[src/rtl/mi_arbiter_2p.sv]
// Two-port round-robin arbiter in front of the mi_* burst memory interface.
// One owner per burst; its command and beat strobes are routed, and beat counts are checked.
module mi_arbiter_2p #(
  parameter int unsigned AW = 20
) (
  input  logic          clk,
  input  logic          resetn,
  input  logic [AW-1:0] p0_addr,
  input  logic [6:0]    p0_len,
  input  logic          p0_rw,
  input  logic          p0_valid,
  output logic          p0_ready,
  input  logic [31:0]   p0_wdata,
  output logic          p0_wack,
  output logic          p0_wlast,
  output logic [31:0]   p0_rdata,
  output logic          p0_rstb,
  output logic          p0_rlast,
  input  logic [AW-1:0] p1_addr,
  input  logic [6:0]    p1_len,
  input  logic          p1_rw,
  input  logic          p1_valid,
  output logic          p1_ready,
  input  logic [31:0]   p1_wdata,
  output logic          p1_wack,
  output logic          p1_wlast,
  output logic [31:0]   p1_rdata,
  output logic          p1_rstb,
  output logic          p1_rlast,
  output logic [AW-1:0] m_addr,
  output logic [6:0]    m_len,
  output logic          m_rw,
  output logic          m_valid,
  input  logic          m_ready,
  output logic [31:0]   m_wdata,
  input  logic          m_wack,
  input  logic          m_wlast,
  input  logic          m_rstb,
  input  logic          m_rlast,
  input  logic [31:0]   m_rdata,
  output logic [1:0]    grant,
  output logic          len_err
);

  localparam int unsigned LW = 7;

  typedef enum logic [1:0] {ST_IDLE, ST_CMD, ST_DATA} state_e;

  state_e        state_q, state_d;
  logic          owner_q, owner_d;
  logic          last_owner_q, last_owner_d;
  logic [LW-1:0] len_q, len_d;
  logic          rw_q, rw_d;
  logic [LW-1:0] beat_cnt_q, beat_cnt_d;
  logic          len_err_q, len_err_d;

  logic own_valid, any_stb, beat, last, wrong_dir;
  logic wack_c, wlast_c, rstb_c, rlast_c;

  // State and bookkeeping registers
  always_ff @(posedge clk or negedge resetn) begin
    if (!resetn) begin
      state_q      <= ST_IDLE;
      owner_q      <= 1'b0;
      last_owner_q <= 1'b1;
      len_q        <= '0;
      rw_q         <= 1'b0;
      beat_cnt_q   <= '0;
      len_err_q    <= 1'b0;
    end else begin
      state_q      <= state_d;
      owner_q      <= owner_d;
      last_owner_q <= last_owner_d;
      len_q        <= len_d;
      rw_q         <= rw_d;
      beat_cnt_q   <= beat_cnt_d;
      len_err_q    <= len_err_d;
    end
  end

  assign len_err   = len_err_q;
  assign p0_rdata  = m_rdata;
  assign p1_rdata  = m_rdata;
  assign own_valid = owner_q ? p1_valid : p0_valid;
  assign any_stb   = m_wack | m_wlast | m_rstb | m_rlast;

  // Direction-qualified view of the downstream strobes for the latched burst
  assign wack_c    = !rw_q & m_wack;
  assign wlast_c   = !rw_q & m_wlast;
  assign rstb_c    = rw_q & m_rstb;
  assign rlast_c   = rw_q & m_rlast;
  assign beat      = wack_c | rstb_c;
  assign last      = wlast_c | rlast_c;
  assign wrong_dir = rw_q ? (m_wack | m_wlast) : (m_rstb | m_rlast);

  // Next-state and combinational routing
  always_comb begin
    state_d      = state_q;
    owner_d      = owner_q;
    last_owner_d = last_owner_q;
    len_d        = len_q;
    rw_d         = rw_q;
    beat_cnt_d   = beat_cnt_q;
    len_err_d    = 1'b0;
    grant        = 2'b00;
    m_addr       = '0;
    m_len        = '0;
    m_rw         = 1'b0;
    m_valid      = 1'b0;
    m_wdata      = p0_wdata;
    p0_ready     = 1'b0;
    p1_ready     = 1'b0;
    p0_wack      = 1'b0;
    p0_wlast     = 1'b0;
    p0_rstb      = 1'b0;
    p0_rlast     = 1'b0;
    p1_wack      = 1'b0;
    p1_wlast     = 1'b0;
    p1_rstb      = 1'b0;
    p1_rlast     = 1'b0;

    unique case (state_q)
      ST_IDLE: begin
        len_err_d = any_stb;
        if (p0_valid || p1_valid) begin
          // On a tie the port that did not own the last burst wins
          owner_d = (p0_valid && p1_valid) ? !last_owner_q : p1_valid;
          state_d = ST_CMD;
        end
      end

      ST_CMD: begin
        len_err_d = any_stb;
        grant     = owner_q ? 2'b10 : 2'b01;
        m_addr    = owner_q ? p1_addr : p0_addr;
        m_len     = owner_q ? p1_len : p0_len;
        m_rw      = owner_q ? p1_rw : p0_rw;
        m_valid   = own_valid;
        p0_ready  = !owner_q & m_ready;
        p1_ready  = owner_q & m_ready;
        if (own_valid && m_ready) begin
          len_d        = m_len;
          rw_d         = m_rw;
          beat_cnt_d   = '0;
          last_owner_d = owner_q;
          state_d      = ST_DATA;
        end else if (!own_valid) begin
          state_d = ST_IDLE;
        end
      end

      ST_DATA: begin
        grant   = owner_q ? 2'b10 : 2'b01;
        m_wdata = owner_q ? p1_wdata : p0_wdata;
        if (owner_q) begin
          p1_wack  = wack_c;
          p1_wlast = wlast_c;
          p1_rstb  = rstb_c;
          p1_rlast = rlast_c;
        end else begin
          p0_wack  = wack_c;
          p0_wlast = wlast_c;
          p0_rstb  = rstb_c;
          p0_rlast = rlast_c;
        end
        if (beat) begin
          beat_cnt_d = beat_cnt_q + LW'(1);
        end
        len_err_d = wrong_dir | (last & (beat_cnt_q != len_q));
        if (last) begin
          state_d = ST_IDLE;
        end
      end

      default: state_d = ST_IDLE;
    endcase
  end

endmodule
[config.mk]
export PLATFORM = asap7
export DESIGN_NAME = mi_arbiter_2p
export DESIGN_NICKNAME = d
export VERILOG_FILES = /design/src/rtl/mi_arbiter_2p.sv
export SDC_FILE = /design/constraint.sdc
export NUM_CORES = 1
export LEC_CHECK = 0
export BUFFER_PORTS_ARGS = -buffer_cell BUFx4_ASAP7_75t_R
export CAP_MARGIN = 5
export CORE_AREA = 1.2 1.2 11.7 11.9
export CORNER = BC
export CTS_BUF_LIST = BUFx4_ASAP7_75t_R
export DETAILED_ROUTE_END_ITERATION = 8
export DIE_AREA = 0 0 12.9 13.1
export PLACE_DENSITY = 0.82
export REMOVE_ABC_BUFFERS = 1
export SETUP_SLACK_MARGIN = 50.0
export SYNTH_ARGS = -nofsm -noshare
export SYNTH_HDL_FRONTEND = slang
export SYNTH_SLANG_ARGS = --single-unit
[constraint.sdc]
# times in ps, capacitances in fF
create_clock -name clk -period 495 [get_ports clk]
set_input_delay 123.75 -clock clk [delete_from_list [all_inputs] [get_ports clk]]
set_output_delay 123.75 -clock clk [all_outputs]
set_load 3 [all_outputs]
=== After elaboration in Yosys (flattened, before gate mapping) ===
Cells that the tools add are included.

* Add/sub/neg operators: 1
* Equality and inequality tests: 8
* Muxes and demuxes: 41
* Bitwise operators: 14
* Reduce and logical (&&, ||, !) cells: 14

{| class="wikitable"
|+ Operator list
! kind !! number
|-
| $mux W32 || 2
|-
| $mux W20 || 2
|-
| $mux W7 || 4
|-
| $mux W1 || 24
|-
| $pmux W7 S2 || 1
|-
| $mux W2 || 6
|-
| $ne A2 B2 Y1 const B || 4
|-
| $add A7 B1 Y7 const B || 1
|-
| $and A1 B1 Y1 || 7
|-
| $ne A7 B7 Y1 || 1
|-
| $or A1 B1 Y1 || 7
|-
| $pmux W2 S3 || 1
|-
| $reduce_and A3 Y1 || 2
|-
| $reduce_and A2 Y1 || 2
|-
| $reduce_or A2 Y1 || 2
|-
| $logic_not A1 Y1 || 3
|-
| $ne A3 B3 Y1 const B || 1
|-
| $eq A2 B1 Y1 const B || 1
|-
| $eq A2 B2 Y1 const B || 1
|-
| $logic_and A1 B1 Y1 || 2
|-
| $logic_not A2 Y1 || 1
|-
| $pmux W1 S2 || 1
|-
| $reduce_bool A2 Y1 || 1
|-
| $logic_or A1 B1 Y1 || 1
|}

* Flip-flop bits (word level): 20
* Input bits: 161
* Output and inout port bits: 138
* Word-level logic and storage cells: 85

=== Depth between registers and ports, before layout ===
Gate-level depths: netlist (run 1).

* Depth in word-level cells: 6
* Mapped depth: 7
* Depth with buffers taken out: 5

=== Least setup slack after synthesis (run 1) ===
Ideal clock, no wire load.

* Kind: input to output
* Start point: in p0_valid
* End point: out m_valid
* Data arrival time: 177.4 ps
* Data required time: 371.2 ps
* Setup slack: 193.9 ps
* Stages on the path: 3
* Buffers on the path: 0
* Path through: AND2x2 > AO21x2 > AND2x2

* Longest elaborated chain between the ends: 2

{| class="wikitable"
|+ Ends and longest elaborated chain
! element !! line !! text
|-
| from (decl) || 11 || <nowiki>input logic p0_valid,</nowiki>
|-
| $mux W1 || 84 || <nowiki>assign own_valid = owner_q ? p1_valid : p0_valid;</nowiki>
|-
| $mux W1 || 122 || <nowiki>unique case (state_q)</nowiki>
|-
| to (decl) || 33 || <nowiki>output logic m_valid,</nowiki>
|}

Every way passes these cells.

=== Final worst setup path (run 1) ===
* Start point: reg state_q[1]
* End point: out m_wdata[28]

* Longest elaborated chain between the ends: 2

{| class="wikitable"
|+ Ends and longest elaborated chain
! element !! line !! text
|-
| from (decl) || 49 || <nowiki>state_e state_q, state_d;</nowiki>
|-
| from (signal assigned) || 71 || <nowiki>state_q <= state_d;</nowiki>
|-
| $eq A2 B2 Y1 || 122 ||
|-
| $mux W32 || 122 ||
|-
| to (decl) || 35 || <nowiki>output logic [31:0] m_wdata,</nowiki>
|}

Every way passes these cells.

==> results.yml, run 1 <==
placement:
  portBuffers: 202
  place_ws_ps: 148
  dpl_cell_area_um2: 54.8
  dp_hpwl_um: 1390
  gp_congestion: 0.612
logic_synthesis:
  synth_fa_ha_area_share_pct: 0
  synth_comb_area_leader: "simple AND/OR/NAND/NOR gates"
  yosysWarnings: 1
  synthSimpleGateAreaFrac_pct: 33.9
  syn_area_per_cell_um2: 0.105
  syn_inst: 356
  synth_compound_area_share_pct: 23.1
  ys_ff_latch: 20
  netlist_area_um2: 37.3
  seq_area_frac_synth_pct: 20.3
  synthXorXnorAreaFrac_pct: 3.91
  synthDistinctLibCells: 35
clock_network:
  cts-buffers-inserted: 3
  clk_pin_slew_ps: 17
  h-tree-depth: 1
  clkSinkCount: 20
  clockBufferDepth: 2
  clk_latency_ps: 39
  clockRootBuffer: "BUFx4"
  post-cts-setup-buffers: 0
  cts-resized-gates: 0
  cts_hold_buf: 0
  cts_tree: "built"
detailed_routing:
  drt-initial-drc-count: 66
  wire_per_inst_um: 2.73
  avgViaCountPerCell: 6.31
  via_count: 3632
  postRouteAntennaNets: 0
  drt-pass1-iter-count: 4
  remaining_drc_errors: 0
  finalWirelength_um: 1570
die:
  dieHeight_um: 13.1
  rows: 39
  io_pins: 299
  die_area_um2: 169
  fp.coreArea_um2: 110
  die_w_um: 12.9
  initial_core_util_pct: 34.0
sta:
  final-setup-viol-count: 0
  post-route-period-util_pct: 79.4
  postLayoutSetupSlackWorst_ps: 102
  grt_setup_unrepaired: "no"
  drv_slew: 0
  tns_ps: 0
  final-hold-violation-count: 0
  clock_skew_ps: 1.57
  max-slew-margin-rel_pct: 50.1
  fmax_ghz: 2.55
  worst_pin_slew_ps: 160
  post-route-min-period_ps: 393
worst_setup_path:
  critPathSlowestCell: "AND3x1"
  worstSetupPathType: "reg2out"
  cp_max_fo: 36
  crit_arrival_ps: 269
  critPathLaunchType: "flop"
  slowest_delay_ps: 83
  path_cells: "INVx1 -> AND3x1 -> AND2x2 -> AO21x1 -> BUFx4"
  required_ps: 371
  endpoint_kind: "output pin"
global_routing:
  overflow: 0
  grt_max_degree: 38
  grt_first_pass_wirelength_um: 2140
  groute.usage.overall_pct: 10.7
  grt_pass1_vias: 3518
worst_hold_path:
  hp-class: "reg2reg"
final_layout:
  mostFrequentLayoutCell: "BUFx4"
  num_antenna_cells: 0
  fin_nets: 660
  area_growth_pct: 47.9
  final_area_um2: 55.1
  final_cell_mix: "205 x BUFx4, 101 x AND2x2, 68 x AO21x1"
  layout-drive-gt1-share_pct: 68.7
  fill_cells: 565
power:
  power_leakage_uw: 0.0367
  power_density_mw_per_mm2: 12400
  ir_worst_vdd_v: 0.00343
job:
  drv_cap: 0
outcome:
  status: "completed"
-- state kept, by name, indices dropped and copies added (netlist names) --
| signal | cells |
|---|---|
| rw_q | 1 |
| last_owner_q | 1 |
| owner_q | 1 |
| beat_cnt_q | 7 |
| state_q | 2 |
| len_err | 1 |
| len_q | 7 |
-- area by class of cell --
cell class / instances / area, um^2 / share of cell area (%)
Clock buffer: 3 / 0.306 / 0.555
Sequential cell: 20 / 7.58 / 13.8
Inverter: 12 / 0.554 / 1.01
Multi-Input combinational cell: 238 / 22.7 / 41.2
Clock inverter: 1 / 0.0583 / 0.106
Tie cell: 20 / 0.875 / 1.59
Timing Repair Buffer: 204 / 20.8 / 37.7
Tap cell: 78 / 2.27 / 4.13
-- Yosys cell counts (all sizes together) --
library cell	count	area, um^2
TIEHI	1	0.0437
AO32	1	0.117
OR3	6	0.569
AND5	2	0.408
INV	12	0.554
AOI21	1	0.117
AND3	8	0.831
XOR2	7	1.12
OAI21	4	0.467
NAND2	11	1.02
AO21	70	6.15
BUF	85	6.42
AO221	1	0.146
AND2	102	8.98
OA21	12	1.22
NOR2	1	0.0875
AND4	3	0.306
OA211	2	0.233
DFFASRHQN	20	7.58
OR4	4	0.423
XNOR2	2	0.335
AOI22	1	0.146
-- worst paths after layout --
kind | from | to | slack (ps) | depth (start not counted)
setup / recovery | state_q[1] | m_wdata[28] | 102 | 5
hold / removal | beat_cnt_q[4] | beat_cnt_q[4] | 45 | 1
setup reg to reg | owner_q | beat_cnt_q[3] | 272 | 6
hold reg to reg | beat_cnt_q[4] | beat_cnt_q[4] | 45 | 1
max in group asynchronous | resetn | last_owner_q | 380 | 1
min in group asynchronous | resetn | len_q[6] | 87 | 1
-- cells by family after synthesis --
family | after synthesis
simple gates | 137
buf+inv | 97
compound gates | 92
flops | 20
xor+xnor | 9
other cells | 1
-- where the power goes --
part	leakage [uW]	total, uW	switching (uW)	internal, uW
combinational	0.0341	536	229	307
clock	0.000261	34.9	19.6	15.3
sequential	0.00229	114	26.4	87.2
-- per-stage QoR --
step                hold WS (ps)  total power (uW)  util [%]  cells
floorplan                   42.9               468         -    290
global placement            44.6               649      49.9    572
detailed placement          44.8               655      49.9    572
CTS                         45.0               690      50.2    576
global route                45.9               712      50.2    576
finish                      45.0               684      50.2    576
-- critical path: cells and delay by family (launching register included) --
kind                   cells  cell delay (ps)
AND/OR/NAND/NOR            2              114
flip-flops                 1               59
buffers and inverters      2               40
AO/OA/AOI/OAI              1               12
-- layer usage --
metal | share of wire (%) | global-route usage, % | vias up | routed length (um)
M2 | 27 | 17.8 | 1687 | 418
M4 | 24 | 11.8 | 200 | 380
M6 | 3.6 | 3.85 | 0 | 57
M1 | - | - | 1364 | -
M5 | 17 | 9.83 | 32 | 265
M7 | 0 | 0 | - | 0
M3 | 29 | 13.5 | 349 | 449
Note: power is estimated with default switching activity, not from simulation.
==> run 2: changes to the inputs <==
- clock period: 495 -> 390 ps (I/O delays scaled with it)
==> results.yml, run 2 (synthesized netlist as in run 1, its figures left out) <==
worst_setup_path:
  critPathTopFamily: "buffers and inverters"
  r2r-start: "owner_q"
  critPathSlowestCell: "DFFASRHQNx1"
  timing.rr.end: "beat_cnt_q[3]"
  critPathLaunchType: "flop"
  required_ps: 293
  cp_max_fo: 36
  endpoint_kind: "output pin"
  slowest_delay_ps: 60
  worstSetupPathType: "reg2out"
  path_cells: "INVx1 -> AND3x1 -> BUFx3 -> AND2x2 -> AO21x1 -> BUFx4"
  crit_arrival_ps: 233
  worst-r2r-cell-count: 6
  worst-path-buf-inv: 3
  r2r_slack_ps: 151
clock_network:
  cts-buffers-inserted: 3
  clkSinkCount: 20
  cts_tree: "built"
  clockRootBuffer: "BUFx4"
  h-tree-depth: 1
  clockBufferDepth: 2
  clk_latency_ps: 40
  clk_pin_slew_ps: 18
global_routing:
  grt_first_pass_wirelength_um: 2170
  grt_pass1_vias: 3602
  grt-busiest-layer: "M2"
  use_m3_pct: 13.3
  grtUsagem4_pct: 12.0
  overflow: 0
  grt_max_degree: 37
  groute.usage.overall_pct: 10.7
  grt_use_m2_pct: 18.6
die:
  io_pins: 299
  dieHeight_um: 13.1
  rows: 39
  fp.coreArea_um2: 110
  die_w_um: 12.9
  die_area_um2: 169
  initial_core_util_pct: 34.0
final_layout:
  reg.largest.list: "beat_cnt_q x7, len_q x7, state_q x2"
  layout-drive-gt1-share_pct: 68.9
  fill_cells: 568
  area_growth_pct: 48.1
  fin_nets: 661
  mostFrequentLayoutCell: "BUFx4"
  num_antenna_cells: 0
  final_cell_mix: "205 x BUFx4, 101 x AND2x2, 68 x AO21x1"
detailed_routing:
  postRouteAntennaNets: 0
  remaining_drc_errors: 0
  drt-initial-drc-count: 32
  via_count: 3673
  finalWirelength_um: 1570
  drt-pass1-iter-count: 4
  wire_per_inst_um: 2.72
  avgViaCountPerCell: 6.37
placement:
  dp_hpwl_um: 1380
  place_ws_ps: 90.4
  portBuffers: 202
  gp_congestion: 0.591
worst_hold_path:
  min_to: "beat_cnt_q[3]"
  hp-start: "beat_cnt_q[3]"
  hp-class: "reg2reg"
  holdPathStages: 1
sta:
  grt_setup_unrepaired: "no"
  post-route-min-period_ps: 330
  post-route-period-util_pct: 84.7
  max-slew-margin-rel_pct: 73.7
  worst_pin_slew_ps: 84.2
  final-hold-violation-count: 0
  postLayoutSetupSlackWorst_ps: 59.5
  clock_skew_ps: 1.72
  final-setup-viol-count: 0
  fmax_ghz: 3.03
  whs_ps: 46.3
  drv_slew: 0
job:
  drv_cap: 0
power:
  power_leakage_uw: 0.0368
  ir_worst_vdd_v: 0.00417
  power_density_mw_per_mm2: 15800
outcome:
  status: "completed"
## run 2: stage by stage
stage               total power [uW]  std cells  cell area [um^2]  setup TNS [ps]  utilization [%]
floorplan                        594        290              31.7           -1041                -
global placement                 823        573              54.9               0             50.0
detailed placement               831        573              54.9               0             50.0
CTS                              876        577              55.2               0             50.3
global route                     903        577              55.2               0             50.3
finish                           871        577              55.2               0             50.3
## run 2: worst max path at each step
stage / end / cells after the start / startpoint / slack (ps)
6_report: m_wdata[30] / 6 / state_q[1] / 60
5_1_grt: m_wdata[31] / 6 / state_q[1] / 50
4_1_cts: m_wdata[31] / 6 / state_q[1] / 62
3_5_place_dp: m_wdata[31] / 4 / state_q[0] / 90
3_3_place_gp: m_wdata[23] / 4 / state_q[0] / 97
2_1_floorplan: m_wdata[0] / 4 / owner_q / -31
## run 2: metal layers
metal | wire length, um | up-vias | part of all wire (%)
M1 | - | 1366 | -
M2 | 420 | 1723 | 27
M3 | 442 | 360 | 28
M4 | 402 | 194 | 26
M5 | 257 | 30 | 16
M6 | 47 | 0 | 3.0
M7 | 0 | - | 0
## run 2: where the power goes
group,internal (uW),total (uW),switching [uW]
logic,388,679,290
clock network,19.4,45.2,25.8
registers,111,148,37.0
total,518,871,353
## run 2: what timing repair did
action | CTS | global route
endpoints found under the hold margin | 0 | 0
endpoints found under the setup margin | 32 | 0
resized for setup | 1 | 0
hold buffers | 0 | 0
setup buffers | 0 | 0
## run 2: area by class of cell
type / instances / area, um^2 / area share [%]
multi-input cells: 238 / 22.7 / 41.1
inverters: 12 / 0.554 / 1.00
tie cells: 20 / 0.875 / 1.58
flip-flops and latches: 20 / 7.58 / 13.7
repair buffers: 205 / 20.9 / 37.8
clock buffers: 3 / 0.306 / 0.554
clock inverters: 1 / 0.0583 / 0.106
well taps: 78 / 2.27 / 4.12
